--- src/rtl/lc5k_pkg.sv ---
// Shared types and helpers for the lc5k clock-enable divider bank.
package lc5k_pkg;

    typedef enum logic [1:0] {
        WAIT_LOCK = 2'd0,
        SETTLE    = 2'd1,
        RUN       = 2'd2
    } lc5k_state_e;

    localparam int unsigned LC5K_MAX_NCH = 8;

    // Divisors of 0 and 1 both mean "pulse every cycle".
    function automatic logic [31:0] eff_div(input logic [31:0] div);
        return (div < 32'd2) ? 32'd1 : div;
    endfunction

endpackage

--- src/rtl/lc5k_clkdiv_chan.sv ---
// One divider channel: free-running counter, divisor latch, registered CE pulse and toggle output.
module lc5k_clkdiv_chan
    import lc5k_pkg::*;
#(
    parameter int DIV_W = 8
) (
    input  logic             clk,
    input  logic             srst,
    input  logic [DIV_W-1:0] div,
    input  logic             run,
    input  logic             start,
    input  logic             sync,
    output logic             ce,
    output logic             tgl
);

    logic [DIV_W-1:0] cnt_reg;
    logic [DIV_W-1:0] div_lat_reg;
    logic             ce_reg;
    logic             tgl_reg;
    logic [31:0]      eff_w;
    logic             term;

    assign eff_w = eff_div(32'(div_lat_reg));
    assign term  = (32'(cnt_reg) == (eff_w - 32'd1));

    // The divisor is only resampled at a terminal count or a (re)start, so a
    // mid-period DIV change never shortens or stretches the running period.
    always_ff @(posedge clk) begin
        if (srst) begin
            cnt_reg     <= '0;
            div_lat_reg <= '0;
            ce_reg      <= 1'b0;
            tgl_reg     <= 1'b0;
        end else if (!run) begin
            cnt_reg <= '0;
            ce_reg  <= 1'b0;
        end else if (sync) begin
            cnt_reg     <= '0;
            div_lat_reg <= div;
            ce_reg      <= 1'b0;
            tgl_reg     <= 1'b0;
        end else if (start) begin
            cnt_reg     <= '0;
            div_lat_reg <= div;
            ce_reg      <= 1'b0;
        end else if (term) begin
            cnt_reg     <= '0;
            div_lat_reg <= div;
            ce_reg      <= 1'b1;
            tgl_reg     <= ~tgl_reg;
        end else begin
            cnt_reg <= cnt_reg + DIV_W'(1);
            ce_reg  <= 1'b0;
        end
    end

    assign ce  = ce_reg;
    assign tgl = tgl_reg;

endmodule

--- src/rtl/lc5k_clkdiv_bank.sv ---
// Multi-channel clock-enable divider gated by PLL lock settling.
// Optional macro LC5K_CLKDIV_SYNC_EN adds the SYNC phase-realignment input.
module lc5k_clkdiv_bank
    import lc5k_pkg::*;
#(
    parameter int NCH      = 4,
    parameter int DIV_W    = 8,
    parameter int LOCK_CNT = 16,
    parameter int LOCK_W   = $clog2(LOCK_CNT + 1)
) (
    input  logic                 CLK,
    input  logic                 R,
    input  logic                 PLL_LOCK,
    input  logic [NCH*DIV_W-1:0] DIV,
    input  logic [NCH-1:0]       CH_EN,
    input  logic                 LOST_CLR,
`ifdef LC5K_CLKDIV_SYNC_EN
    input  logic                 SYNC,
`endif
    output logic [NCH-1:0]       CE,
    output logic [NCH-1:0]       TGL,
    output logic                 READY,
    output logic                 LOCK_LOST
);

    lc5k_state_e       state_reg, state_next;
    logic [LOCK_W-1:0] settle_cnt_reg, settle_cnt_next;
    logic              lock_lost_reg;
    logic [NCH-1:0]    en_prev_reg;
    logic              enter_run;
    logic              sync_req;
    logic [NCH-1:0]    chan_run;
    logic [NCH-1:0]    chan_start;
    logic [NCH-1:0]    chan_sync;

    always_ff @(posedge CLK) begin
        if (R) begin
            state_reg      <= WAIT_LOCK;
            settle_cnt_reg <= '0;
            lock_lost_reg  <= 1'b0;
            en_prev_reg    <= '0;
        end else begin
            state_reg      <= state_next;
            settle_cnt_reg <= settle_cnt_next;
            en_prev_reg    <= CH_EN;
            // Loss of lock while running beats a simultaneous clear request.
            if (state_reg == RUN && !PLL_LOCK)
                lock_lost_reg <= 1'b1;
            else if (LOST_CLR)
                lock_lost_reg <= 1'b0;
        end
    end

    always_comb begin
        state_next      = state_reg;
        settle_cnt_next = settle_cnt_reg;
        case (state_reg)
            WAIT_LOCK: begin
                if (PLL_LOCK) begin
                    settle_cnt_next = LOCK_W'(1);
                    state_next      = (LOCK_CNT == 1) ? RUN : SETTLE;
                end
            end
            SETTLE: begin
                if (!PLL_LOCK) begin
                    settle_cnt_next = '0;
                    state_next      = WAIT_LOCK;
                end else begin
                    settle_cnt_next = settle_cnt_reg + LOCK_W'(1);
                    if (settle_cnt_next == LOCK_W'(LOCK_CNT))
                        state_next = RUN;
                end
            end
            RUN: begin
                if (!PLL_LOCK) begin
                    settle_cnt_next = '0;
                    state_next      = WAIT_LOCK;
                end
            end
            default: begin
                settle_cnt_next = '0;
                state_next      = WAIT_LOCK;
            end
        endcase
    end

    assign enter_run = (state_next == RUN) && (state_reg != RUN);

`ifdef LC5K_CLKDIV_SYNC_EN
    assign sync_req = SYNC && (state_reg == RUN);
`else
    assign sync_req = 1'b0;
`endif

    genvar gi;
    generate
        for (gi = 0; gi < NCH; gi++) begin : g_chan
            // A channel starts fresh on RUN entry or on its own enable rising edge.
            assign chan_run[gi]   = CH_EN[gi] && (state_next == RUN);
            assign chan_start[gi] = enter_run || !en_prev_reg[gi];
            assign chan_sync[gi]  = sync_req;

            lc5k_clkdiv_chan #(
                .DIV_W (DIV_W)
            ) u_chan (
                .clk   (CLK),
                .srst  (R),
                .div   (DIV[gi*DIV_W +: DIV_W]),
                .run   (chan_run[gi]),
                .start (chan_start[gi]),
                .sync  (chan_sync[gi]),
                .ce    (CE[gi]),
                .tgl   (TGL[gi])
            );
        end
    endgenerate

    assign READY     = (state_reg == RUN);
    assign LOCK_LOST = lock_lost_reg;

endmodule

--- config.mk ---
export PLATFORM = asap7
export DESIGN_NAME = lc5k_clkdiv_bank
export DESIGN_NICKNAME = d
export VERILOG_FILES = /design/src/rtl/lc5k_pkg.sv /design/src/rtl/lc5k_clkdiv_chan.sv /design/src/rtl/lc5k_clkdiv_bank.sv
export SDC_FILE = /design/constraint.sdc
export NUM_CORES = 1
export LEC_CHECK = 0
export ABC_CLOCK_PERIOD_IN_PS = 510
export BUFFER_PORTS_ARGS = -buffer_cell BUFx4_ASAP7_75t_R
export CORE_MARGIN = 0.5
export CORE_UTILIZATION = 54
export CORNER = WC
export CTS_CLUSTER_SIZE = 40
export DETAILED_ROUTE_END_ITERATION = 6
export GPL_TIMING_DRIVEN = 0
export MAX_ROUTING_LAYER = M5
export PLACE_DENSITY = 0.85
export RECOVER_POWER = 25
export SLEW_MARGIN = 20
export SYNTH_ARGS = -nofsm -noshare
export SYNTH_HDL_FRONTEND = slang
export SYNTH_SLANG_ARGS = --single-unit
--- constraint.sdc ---
# times in ps, capacitances in fF
create_clock -name CLK -period 510 [get_ports CLK]
set_input_delay 25.5 -clock CLK [delete_from_list [all_inputs] [get_ports CLK]]
set_output_delay 25.5 -clock CLK [all_outputs]
set_load 0.5 [all_outputs]
==> results.md, run 1 <==
- Max cap viols: 0
- Die area: 155 µm²
- Rows: 42
- Starting Density: 54.8%
- Combinational power share: 7.3%
- Setup Crit Path Kind: reg -> reg
- Final worst setup slack: -9.11 ps
- Netlist Area Pre-Place: 70.8 µm²
- Core area: 129 µm²
- Inst Count DP: 678
- Adder-cell share of the synthesized area: 0%
- Number of H-tree levels: 3
- CTS clk-pin slew, worst paths: 40 ps
- Final Critical Period: 519 ps
- Fin Clk Skew: 6.69 ps
- I/O pins: 50
- Layout Cells excl Fill: 780
- Final nets: 731
- Setup violations, final: 9
- Via density: 6.78
- CTS tree: done
- GRT Total Usage: 13.8%
- YS warnings: 1
- Critical Path End Type: flop
- Switching pwr: 0.0600 mW
- HPWL after detailed placement: 900 µm
- Drt wl/cell: 1.71 µm
- Global-route wire length before repair: 2.14 mm
- Ys async rst share: 0%
- Cell count after synthesis: 547
- Gp weighted congestion: 0.571
- Share of post-route cells with drive strength above 1: 46.0%
- Syn_area_per_cell: 0.129 µm²
- Int Pwr: 0.224 mW
- Residual DRC count: 0
- Worst vdd rail ir drop: 1940 µV
- Status: finished with violations
- Critical Path Max Stage Delay: 98 ps
- Clk pwr share: 38.8%
- Switching share of power: 21.0%
- Number of global-route vias before repair: 4919
- Clock buffer count from CTS: 9
- Predominant post-synthesis flop cell: DFFHQNx1
- Clk buf depth: 2
- Synthesized flop and latch total: 84
- PD cells: 3250 nW/µm²
- Crit path cell chain: BUFx3 > AND3x1 > AO21x1 > XOR2x2 > OR4x1 > OR4x1 > BUFx3 > OA211x2 > AOI211x1
- Leakage power: 1360 nW
- Skew-Pair Late Insertion Delay: 94 ps
- Global route total overflow: 0
- Die W: 12.5 µm
- Post-synthesis cell type count: 35
- Detailed Route WL: 1.34 mm
- TritonRoute pass-1 iters: 4
- Max frequency: 1930 MHz
- Simple-gate share of the synthesized area: 29.5%
- Max-slew violations: 0
- Main combinational cell family by area after synthesis: simple AND/OR/NAND/NOR gates
- Slowest CP cell: DFFHQNx1
- Failing checks: negative setup slack
- Crit path launch type: flop
- Final Hold Viols: 0
- RSZ-0062 raised after global routing: yes
- Flop pwr share: 53.9%
- Clock Sinks: 84
- Port Buffers: 47
- Largest net degree at the start of global routing: 14
- Root buffer cell: BUFx4
- Crit path DAT: 595 ps
- Syn_nets: 587
- Post-route ant nets: 0
- Fin Setup TNS: -51.3 ps
- XOR/XNOR Fraction of Synth Area: 10.4%
- Min-Delay Path Class: in -> reg
- Via Count: 5292
- Die Y: 12.5 µm
- Slew HR: 68.7%
- CP Max Fanout: 5
- Area growth, synth to finish: 23.9%
- Worst EP required: 585 ps
- Sequential area share after synthesis: 34.6%
- ANT cells: 0
- Compound-Gate Fraction of Synth Area: 17.9%
- Final worst-path cycle share: 102%
- Worst-Margin Slew: 100 ps
- Starting DRT DRC Count: 69
kinds of logic after synthesis:
| kind of cell | count (synthesis) |
|---|---|
| buf+inv | 89 |
| compound gates | 107 |
| simple gates | 221 |
| flops | 84 |
| xor+xnor | 46 |
placed cells by master (no fill, tap or decap), drive strengths merged:
cell type  Yosys  final
BUF           38    186
DFFHQN        84     84
INV           51     52
AND3          46     46
NAND2         37     37
AO21          33     33
AND2          32     32
AND4          31     31
OR3           24     24
XNOR2         24     24
OA211         23     23
XOR2          22     22
NOR2          18     18
OAI21         17     17
OR4           11     11
AOI211        10     10
AOI21          9      9
OR2            7      7
AND5           6      6
OA21           4      4
NAND3          4      4
NOR3           3      3
AO32           3      3
AO31           2      2
OAI22          2      2
OR5            2      2
AOI221         1      1
OA31           1      1
AO211          1      1
AO22           1      1
repair_timing:
item / CTS / global route
hold endpoints to repair: 32 / 8
gates cloned: 1 / 1
setup endpoints to repair: 45 / 50
pin swaps: 9 / 14
hold buffers: 37 / 8
gates resized for setup: 10 / 11
setup buffers: 27 / 17
through the flow:
stage / setup slack, ps / power, mW / hold slack (ps) / util [%] / area [µm²]
after global routing: -16.0 / 0.291 / 0.0298 / 67.9 / 87.8
after detailed placement: -42.2 / 0.176 / 77.9 / 60.5 / 78.2
after floorplan: -15.3 / 0.168 / 36.4 / - / 70.9
final: -9.11 / 0.285 / 2.14 / 67.9 / 87.8
after CTS: -6.88 / 0.284 / 0.102 / 66.2 / 85.5
after global placement: -36.5 / 0.176 / 77.4 / 60.5 / 78.2
cell usage after synthesis, drive strengths merged (22+ instances only):
library cell / instances / share of area [%]
AND3: 46 / 5.7
BUF: 38 / 4.4
AO21: 33 / 4.1
DFFHQN: 84 / 35
XOR2: 22 / 5.0
INV: 51 / 3.2
NAND2: 37 / 4.6
XNOR2: 24 / 5.5
AND2: 32 / 4.0
OA211: 23 / 3.8
OR3: 24 / 3.0
AND4: 31 / 4.5
worst max-delay path, delay by kind of cell, from the launching register on:
family	cells	cell delay, ps
AOI/OAI and AO/OA	3	107
xor gates and xnor gates	1	42
buffers and inverters	2	84
DFF	1	98
and+or+nand+nor	3	168
power by group through the flow:
stage	sequential, mW	combinational (mW)	clock, mW
6_report	0.154	0.0208	0.110
3_3_place_gp	0.160	0.0153	0
4_1_cts	0.154	0.0198	0.111
3_5_place_dp	0.160	0.0154	0
2_1_floorplan	0.160	0.00821	0
5_1_grt	0.154	0.0216	0.116
layout make-up:
| class | count | area (µm²) |
|---|---|---|
| Fill cell | 600 | 41.4 |
| Clock inverter | 1 | 0.102 |
| Tap cell | 84 | 2.45 |
| Multi-Input combinational cell | 374 | 41.6 |
| Buffer | 33 | 2.92 |
| Clock buffer | 15 | 1.98 |
| Sequential cell | 84 | 24.5 |
| Inverter | 51 | 2.25 |
| Timing Repair Buffer | 138 | 12.0 |
worst paths after layout:
path	startpoint	end	slack, ps	cells past startpoint
max	g_chan[1].u_chan.div_lat_reg[6]$_SDFFE_PP0P_	g_chan[1].u_chan.div_lat_reg[3]$_SDFFE_PP0P_	-9	9
min	DIV[13]	g_chan[1].u_chan.div_lat_reg[5]$_SDFFE_PP0P_	2	4
max reg2reg	g_chan[1].u_chan.div_lat_reg[6]$_SDFFE_PP0P_	g_chan[1].u_chan.div_lat_reg[3]$_SDFFE_PP0P_	-9	9
min reg2reg	settle_cnt_reg[3]$_SDFFE_PP0P_	settle_cnt_reg[3]$_SDFFE_PP0P_	96	2
layer usage:
metal / share of wire [%] / global-route usage, % / up-vias / routed length, µm
M7: 0 / - / - / 0
M6: 0 / - / 0 / 0
M5: 2.1 / 2.84 / 0 / 28
M4: 5.9 / 2.16 / 37 / 79
M3: 53 / 23.0 / 237 / 713
M2: 38 / 23.1 / 2837 / 514
M1: - / - / 2181 / -
(Power assumes the default switching activity.)
==> inputs of run 2 (changes only) <==
--- a/config.mk
+++ b/config.mk
@@ -8,15 +8,17 @@
 export ABC_CLOCK_PERIOD_IN_PS = 510
 export BUFFER_PORTS_ARGS = -buffer_cell BUFx4_ASAP7_75t_R
 export CORE_MARGIN = 0.5
-export CORE_UTILIZATION = 54
+export CORE_UTILIZATION = 55
 export CORNER = WC
 export CTS_CLUSTER_SIZE = 40
 export DETAILED_ROUTE_END_ITERATION = 6
 export GPL_TIMING_DRIVEN = 0
 export MAX_ROUTING_LAYER = M5
-export PLACE_DENSITY = 0.85
+export PLACE_DENSITY = 0.86
 export RECOVER_POWER = 25
 export SLEW_MARGIN = 20
 export SYNTH_ARGS = -nofsm -noshare
 export SYNTH_HDL_FRONTEND = slang
+export SYNTH_HIERARCHICAL = 1
+export SYNTH_MINIMUM_KEEP_SIZE = 0
 export SYNTH_SLANG_ARGS = --single-unit
==> run 2 against run 1 <==
Effect of this change:
- clock-buffer cell count decreased by 1
- register-to-register slack got worse by 7 ps
- hold slack improved by 3.2 ps
- clock power increased by 21%
- sequential power about the same
- core utilization increased by 3.8 points
- the flow still finishes with violations (negative setup slack)
- sequential cell count unchanged
- total power increased by 8.8%
- largest cell class unchanged
- via count increased by 25%
- synthesized cell count increased by 16%
- clock skew about the same
==> results.md, run 2 <==
- Placed cell areas: 89.3 µm² (was 78.2 µm²)
- Ys async rst share: 0% (unchanged)
- Worst-Margin Slew: 114 ps (was 100 ps)
- Cells on worst reg2reg path: 9 (unchanged)
- Core area: 143 µm² (was 129 µm²)
- Area of the multi-input gates: 51.8 µm² (was 41.6 µm²)
- Final worst-path cycle share: 103% (was 102%)
- Min-Delay Path Class: in -> reg (unchanged)
- Most frequent cells in the layout: BUFx2, DFFHQNx1, AND3x1 (was BUFx2, DFFHQNx1, BUFx4)
- Crit path launch type: flop (unchanged)
- Critical Path End Type: flop (unchanged)
- I/O pins: 50 (unchanged)
- RSZ-0062 raised after global routing: yes (unchanged)
- Filler cell count: 651 (was 600)
- R2R Path Start: settle_cnt_reg[1]$_SDFFE_PP0P_ (was g_chan[1].u_chan.div_lat_reg[6]$_SDFFE_PP0P_)
- Root buffer cell: BUFx4 (unchanged)
- Port Buffers: 49 (was 47)
- Wire length on M3: 904 µm (was 713 µm)
- Setup crit start: settle_cnt_reg[1]$_SDFFE_PP0P_ (was g_chan[1].u_chan.div_lat_reg[6]$_SDFFE_PP0P_)
- Setup Crit Path Kind: reg -> reg (unchanged)
- Crit path DAT: 602 ps (was 595 ps)
- Hold depth: 3 (was 4)
- Clock Sinks: 84 (unchanged)
- Gp weighted congestion: 0.558 (was 0.571)
- Synth area leader: DFFHQNx1 (unchanged)
- Max frequency: 1900 MHz (was 1930 MHz)
- Global route total overflow: 0 (unchanged)
- Global-route wire length before repair: 2.69 mm (was 2.14 mm)
- Predominant post-synthesis flop cell: DFFHQNx1 (unchanged)
- HPWL after detailed placement: 1.10 mm (was 900 µm)
- Syn_area_per_cell: 0.127 µm² (was 0.129 µm²)
- Detailed Route WL: 1.71 mm (was 1.34 mm)
- Layout Cells excl Fill: 915 (was 780)
- Via Count: 6634 (was 5292)
- Synth area leaders: DFFHQNx1, AND3x1, AO21x1 (was DFFHQNx1, AND3x1, XNOR2x2)
- Worst vdd rail ir drop: 1380 µV (was 1940 µV)
- Starting DRT DRC Count: 166 (was 69)
- Die Y: 13.1 µm (was 12.5 µm)
- Number of global-route vias before repair: 6072 (was 4919)
- Fin Clk Skew: 6.65 ps (was 6.69 ps)
- Number of H-tree levels: 3 (unchanged)
- PD cells: 3020 nW/µm² (was 3250 nW/µm²)
- CP Max Fanout: 8 (was 5)
- Post-route ant nets: 0 (unchanged)
- Most common cell after layout, fill and taps aside: BUFx2 (unchanged)
- Area growth, synth to finish: 27.5% (was 23.9%)
- Setup violations, final: 29 (was 9)
- TritonRoute pass-1 iters: 4 (unchanged)
- Cell count after synthesis: 635 (was 547)
- Starting Density: 56.3% (was 54.8%)
- R2R Setup Slk: -16 ps (was -9 ps)
- Sequential cell area: 24.5 µm² (about the same)
- Max-slew violations: 0 (unchanged)
- Leakage power: 1690 nW (was 1360 nW)
- Leading cell types by count after synthesis: DFFHQNx1, AND3x1, INVx1, AO21x1, OA211x2 (was DFFHQNx1, INVx1, AND3x1, NAND2x1)
- Residual DRC count: 0 (unchanged)
- Netlist Area Pre-Place: 80.5 µm² (was 70.8 µm²)
- Share of post-route cells with drive strength above 1: 46.4% (was 46.0%)
- Status: finished with violations (unchanged)
- Clk buf depth: 2 (unchanged)
- Final worst setup slack: -16.4 ps (was -9.11 ps)
- Top-count cell post-synth: DFFHQNx1 (unchanged)
- Final Hold Viols: 0 (unchanged)
- Inst Count DP: 786 (was 678)
- Max cap viols: 0 (unchanged)
- Wire length on M2: 606 µm (was 514 µm)
- Failing checks: negative setup slack (unchanged)
- Drt wl/cell: 1.87 µm (was 1.71 µm)
- Final Critical Period: 526 ps (was 519 ps)
- Worst EP required: 585 ps (about the same)
- Clock buffer count from CTS: 9 (unchanged)
- Crit path to: g_chan[3].u_chan/div_lat_reg[7]$_SDFFE_PP0P_ (was g_chan[1].u_chan.div_lat_reg[3]$_SDFFE_PP0P_)
- Die W: 13.1 µm (was 12.5 µm)
- Slew HR: 64.2% (was 68.7%)
- CTS tree: done (unchanged)
- Via density: 7.25 (was 6.78)
- ANT cells: 0 (unchanged)
- HP Start: DIV[1] (was DIV[13])
- YS warnings: 36 (was 1)
- Synthesized flop and latch total: 84 (unchanged)
- Worst flop-to-flop path endpoint: g_chan[3].u_chan/div_lat_reg[7]$_SDFFE_PP0P_ (was g_chan[1].u_chan.div_lat_reg[3]$_SDFFE_PP0P_)
- CTS clk-pin slew, worst paths: 39 ps (was 40 ps)
- Final nets: 862 (was 731)
- Largest net degree at the start of global routing: 23 (was 14)
- Sequential area share after synthesis: 30.4% (was 34.6%)
- Skew-Pair Late Insertion Delay: 96 ps (was 94 ps)
- DR WL M4: 160 µm (was 79 µm)
- Post-synthesis cell type count: 43 (was 35)
- Design Area, Final: 103 µm² (was 87.8 µm²)
- GRT Total Usage: 15.7% (was 13.8%)
- Die area: 172 µm² (was 155 µm²)
- DR top layer: M5 (unchanged)
- Rows: 44 (was 42)
- Post-synth top area share: 30.4% (was 34.6%)
## run 2: power breakdown
group / total, mW / switching [mW] / internal, mW
clock: 0.133 / 0.0557 / 0.0768
combinational: 0.0241 / 0.0103 / 0.0124
sequential: 0.153 / 0.000399 / 0.153
## run 2: critical path: stages, from the launching register on
cell and delay [ps]:
DFFHQNx1 90, OR3x1 59, OR4x1 69, OAI21x1 46, AND3x4 54, AND5x2 46
AO32x1 36, BUFx3 37, AND3x1 41, AO21x2 27
## run 2: layer usage
layer	vias up	global-route usage [%]
M1	2645	-
M2	3499	27.5
M3	446	25.6
M4	44	2.05
M5	0	3.36
M6	0	-
M7	-	-
## run 2: cell type report
class,instances,area share [%]
Multi-Input combinational cell,451,50.4
Sequential cell,84,23.9
Timing Repair Buffer,160,13.5
Buffer,33,3.44
Inverter,68,3.12
Tap cell,88,2.50
Clock buffer,14,2.36
Tie cell,15,0.639
Clock inverter,2,0.170
## run 2: repair_timing
action | 4_1_cts | 5_1_grt
setup buffers | 40 | 25
pin swaps | 18 | 27
endpoints found under the setup margin | 62 | 61
endpoints found under the hold margin | 30 | 7
hold buffers | 36 | 7
resized for setup | 27 | 25
cloned | 7 | 2
## run 2: per-stage QoR
stage               setup TNS [ps]  worst slack (ps)  hold slack, ps  util, %  power (mW)
detailed placement           -1890             -45.5            76.6     62.4       0.178
floorplan                    -79.7             -9.91            20.4        -       0.169
global route                  -596             -29.3            1.71     71.8       0.316
CTS                           -152             -12.3          0.0517     69.2       0.309
global placement             -1477             -36.6            76.2     62.4       0.178
finish                        -241             -16.4            5.35     71.8       0.310
## run 2: cell families (layout without fill, tap and decap cells)
| family | after synthesis | in the layout | synth area share, % |
|---|---|---|---|
| flops | 84 | 84 | 30.4 |
| compound gates | 152 | 152 | 21.6 |
| buf+inv | 105 | 277 | 7.73 |
| xor+xnor | 46 | 46 | 9.20 |
| other cells | 1 | 15 | 0.0543 |
| simple gates | 247 | 253 | 30.9 |
## run 2: how the worst min path moves through the flow
stage / endpoint / slack (ps)
finish: g_chan[0].u_chan/div_lat_reg[1]$_SDFFE_PP0P_ / 5
global route: g_chan[0].u_chan/div_lat_reg[1]$_SDFFE_PP0P_ / 2
CTS: g_chan[1].u_chan/div_lat_reg[6]$_SDFFE_PP0P_ / 0.05
detailed placement: en_prev_reg[0]$_SDFF_PP0_ / 77
global placement: en_prev_reg[0]$_SDFF_PP0_ / 76
floorplan: LOCK_LOST$_SDFFE_PP0P_ / 20
==> inputs of run 3 (changes only) <==
--- a/config.mk
+++ b/config.mk
@@ -5,8 +5,10 @@
 export SDC_FILE = /design/constraint.sdc
 export NUM_CORES = 1
 export LEC_CHECK = 0
+export ABC_AREA = 1
 export ABC_CLOCK_PERIOD_IN_PS = 510
 export BUFFER_PORTS_ARGS = -buffer_cell BUFx4_ASAP7_75t_R
+export CAP_MARGIN = 20
 export CORE_MARGIN = 0.5
 export CORE_UTILIZATION = 55
 export CORNER = WC
==> run 3 against run 2 <==
Effect of this change:
- the flow still finishes with violations (negative setup slack)
- critical endpoint is now g_chan[2].u_chan/cnt_reg[7]$_SDFF_PP0_
- clock skew is 0.55 ps lower
- critical path depth is 6 higher
- clock power is 4% lower
- critical path type unchanged
==> results.md, run 3 <==
- Gp weighted congestion: 0.580 (was 0.558)
- Fin Clk Skew: 6.10 ps (was 6.65 ps)
- Max frequency: 1800 MHz (was 1900 MHz)
- Max cap viols: 0 (unchanged)
- Min-Delay Path Class: in -> reg (unchanged)
- Rows: 46 (was 44)
- YS warnings: 36 (unchanged)
- Skew-Pair Late Insertion Delay: 96 ps (about the same)
- Largest net degree at the start of global routing: 15 (was 23)
- Most common cell after layout, fill and taps aside: BUFx2 (unchanged)
- Clock Sinks: 84 (unchanged)
- Post-synthesis cell type count: 31 (was 43)
- Final Hold Viols: 0 (unchanged)
- Layout Cells excl Fill: 1030 (was 915)
- Root buffer cell: BUFx4 (unchanged)
- Die Y: 13.6 µm (was 13.1 µm)
- Starting Density: 55.9% (was 56.3%)
- XOR/XNOR Fraction of Synth Area: 7.82% (was 9.20%)
- Die area: 184 µm² (was 172 µm²)
- Post-route ant nets: 0 (unchanged)
- Final nets: 973 (was 862)
- Critical Path End Type: flop (unchanged)
- CTS clk-pin slew, worst paths: 43 ps (was 39 ps)
- Slew HR: 66.8% (was 64.2%)
- Crit path launch type: flop (unchanged)
- Wire length on M3: 1.03 mm (was 904 µm)
- Wire length on M2: 586 µm (was 606 µm)
- Via Count: 6429 (was 6634)
- Pre-CTS setup slack: -77.6 ps (was -45.5 ps)
- Inst Count DP: 847 (was 786)
- Compound-Gate Fraction of Synth Area: 23.3% (was 21.6%)
- Final worst setup slack: -45.4 ps (was -16.4 ps)
- Worst-Margin Slew: 106 ps (was 114 ps)
- Leakage power: 1660 nW (was 1690 nW)
- Synth area leaders: DFFHQNx1, AOI21x1, NAND2x1 (was DFFHQNx1, AND3x1, AO21x1)
- RSZ-0062 raised after global routing: yes (unchanged)
- Final Critical Period: 555 ps (was 526 ps)
- Clock buffer count from CTS: 9 (unchanged)
- Ys async rst share: 0% (unchanged)
- Residual DRC count: 0 (unchanged)
- Cell count after synthesis: 692 (was 635)
- Predominant post-synthesis flop cell: DFFHQNx1 (unchanged)
- Share of post-route cells with drive strength above 1: 42.6% (was 46.4%)
- GRT Total Usage: 14.8% (was 15.7%)
- Filler cell count: 634 (was 651)
- Core area: 156 µm² (was 143 µm²)
- Crit path DAT: 631 ps (was 602 ps)
- Global route total overflow: 0 (unchanged)
- HPWL after detailed placement: 1.10 mm (about the same)
- Worst EP required: 586 ps (was 585 ps)
- Starting DRT DRC Count: 52 (was 166)
- I/O pins: 50 (unchanged)
- Synthesized flop and latch total: 84 (unchanged)
- Synth area leader: DFFHQNx1 (unchanged)
- PnR Total Power: 0.308 mW (was 0.310 mW)
- Placed cell areas: 96.2 µm² (was 89.3 µm²)
- Final worst-path cycle share: 109% (was 103%)
- Netlist Area Pre-Place: 86.9 µm² (was 80.5 µm²)
- Main combinational cell family by area after synthesis: simple AND/OR/NAND/NOR gates (unchanged)
- PD cells: 2720 nW/µm² (was 3020 nW/µm²)
- Max-slew violations: 0 (unchanged)
- Setup Crit Path Kind: reg -> reg (unchanged)
- ANT cells: 0 (unchanged)
- Leading cell types by count after synthesis: INVx1, DFFHQNx1, AOI21x1, NAND2x1, NOR2x1 (was DFFHQNx1, AND3x1, INVx1, AO21x1, OA211x2)
- Area growth, synth to finish: 30.2% (was 27.5%)
- Failing checks: negative setup slack (unchanged)
- Clk buf depth: 2 (unchanged)
- Syn_area_per_cell: 0.126 µm² (was 0.127 µm²)
- CTS tree: done (unchanged)
- Via density: 6.24 (was 7.25)
- DR WL M4: 77 µm (was 160 µm)
- Status: finished with violations (unchanged)
- Die W: 13.6 µm (was 13.1 µm)
- Most frequent cells in the layout: BUFx2, INVx1, DFFHQNx1 (was BUFx2, DFFHQNx1, AND3x1)
- Simple-gate share of the synthesized area: 32.2% (was 30.9%)
- Number of H-tree levels: 3 (unchanged)
- Global-route wire length before repair: 2.71 mm (was 2.69 mm)
- Adder-cell share of the synthesized area: 0% (unchanged)
- TritonRoute pass-1 iters: 3 (was 4)
- Worst vdd rail ir drop: 1260 µV (was 1380 µV)
- Drt wl/cell: 1.68 µm (was 1.87 µm)
- CP Max Fanout: 8 (unchanged)
- Design Area, Final: 113 µm² (was 103 µm²)
- Setup violations, final: 54 (was 29)
- Number of global-route vias before repair: 6418 (was 6072)
- Top-count cell post-synth: INVx1 (was DFFHQNx1)
- Detailed Route WL: 1.74 mm (was 1.71 mm)
- Sequential area share after synthesis: 28.2% (was 30.4%)
- Post-synth top area share: 28.2% (was 30.4%)
- Port Buffers: 49 (unchanged)
==> run 3: changes by cell type after synthesis, moves of 37 or more <==
| cell | delta |
|---|---|
| INVx1 | +55 |
| AOI21x1 | +76 |
| NAND2x1 | +64 |
| NOR2x1 | +37 |
| AND3x1 | -75 |
| OAI21x1 | +38 |
==> run 3: path summary, 6_finish.rpt <==
check | endpoint | slack [ps] | cells past startpoint | startpoint
worst max-delay path | g_chan[2].u_chan/cnt_reg[7]$_SDFF_PP0_ | -45 | 15 | g_chan[2].u_chan/div_lat_reg[4]$_SDFFE_PP0P_
worst min-delay path | g_chan[1].u_chan/div_lat_reg[4]$_SDFFE_PP0P_ | 16 | 4 | R
worst max register to register | g_chan[2].u_chan/cnt_reg[7]$_SDFF_PP0_ | -45 | 15 | g_chan[2].u_chan/div_lat_reg[4]$_SDFFE_PP0P_
worst min register to register | g_chan[3].u_chan/tgl$_SDFFE_PP0P_ | 105 | 3 | g_chan[3].u_chan/tgl$_SDFFE_PP0P_
==> run 3: kinds of logic after synthesis <==
logic type	count (synthesis)
AO/OA/AOI/OAI	175
flip-flops	84
AND/OR/NAND/NOR	248
other	1
buffers and inverters	142
XOR/XNOR	42
==> run 3: layout make-up <==
type / count / area [µm²] / area share (%)
plain buffers: 15 / 1.79 / 1.58
clock buffers: 13 / 2.20 / 1.94
clock inverters: 3 / 0.219 / 0.193
inverters: 126 / 5.73 / 5.06
multi-input cells: 465 / 57.2 / 50.5
flip-flops and latches: 84 / 24.5 / 21.6
well taps: 92 / 2.68 / 2.37
tie cells: 15 / 0.656 / 0.580
repair buffers: 217 / 18.3 / 16.1
==> run 3: layer usage <==
metal  track usage (%)  part of all wire [%]
M5                3.42                   2.5
M3                27.1                    59
M4                1.54                   4.4
M2                22.6                    34
M6                   -                     0
M7                   -                     0
==> run 3: timing repair <==
action,in CTS,in global routing
setup buffers,65,25
pin swaps,41,59
setup endpoints to repair,65,70
hold endpoints to repair,42,1
hold buffers,74,1
resized for setup,25,25
gates cloned,4,0
==> run 3: report_power, final <==
group / switching, mW / internal [mW]
sequential: 0.000529 / 0.153
clock: 0.0573 / 0.0704
combinational: 0.0118 / 0.0138
==> run 3: critical path, stage by stage, from the launching register on <==
cell      delay, ps
DFFHQNx1         86
BUFx6f           34
NAND2x2          22
NOR2x2           22
AOI21x1          46
BUFx3            45
INVx3            13
NAND2x2          17
OAI21x1          23
OAI21x1          17
NOR2x1           29
NAND3x2          42
NAND2x2          21
OR3x1            51
BUFx6f           42
NOR2x2           19
==> run 3: metrics by stage <==
stage / util, % / hold WS (ps) / TNS (ps)
global route: 72.8 / 10.8 / -2701
floorplan: - / 32.0 / -1038
global placement: 61.8 / 71.5 / -2853
finish: 72.8 / 16.0 / -1622
CTS: 70.8 / 0.517 / -1314
detailed placement: 61.8 / 72.4 / -3576
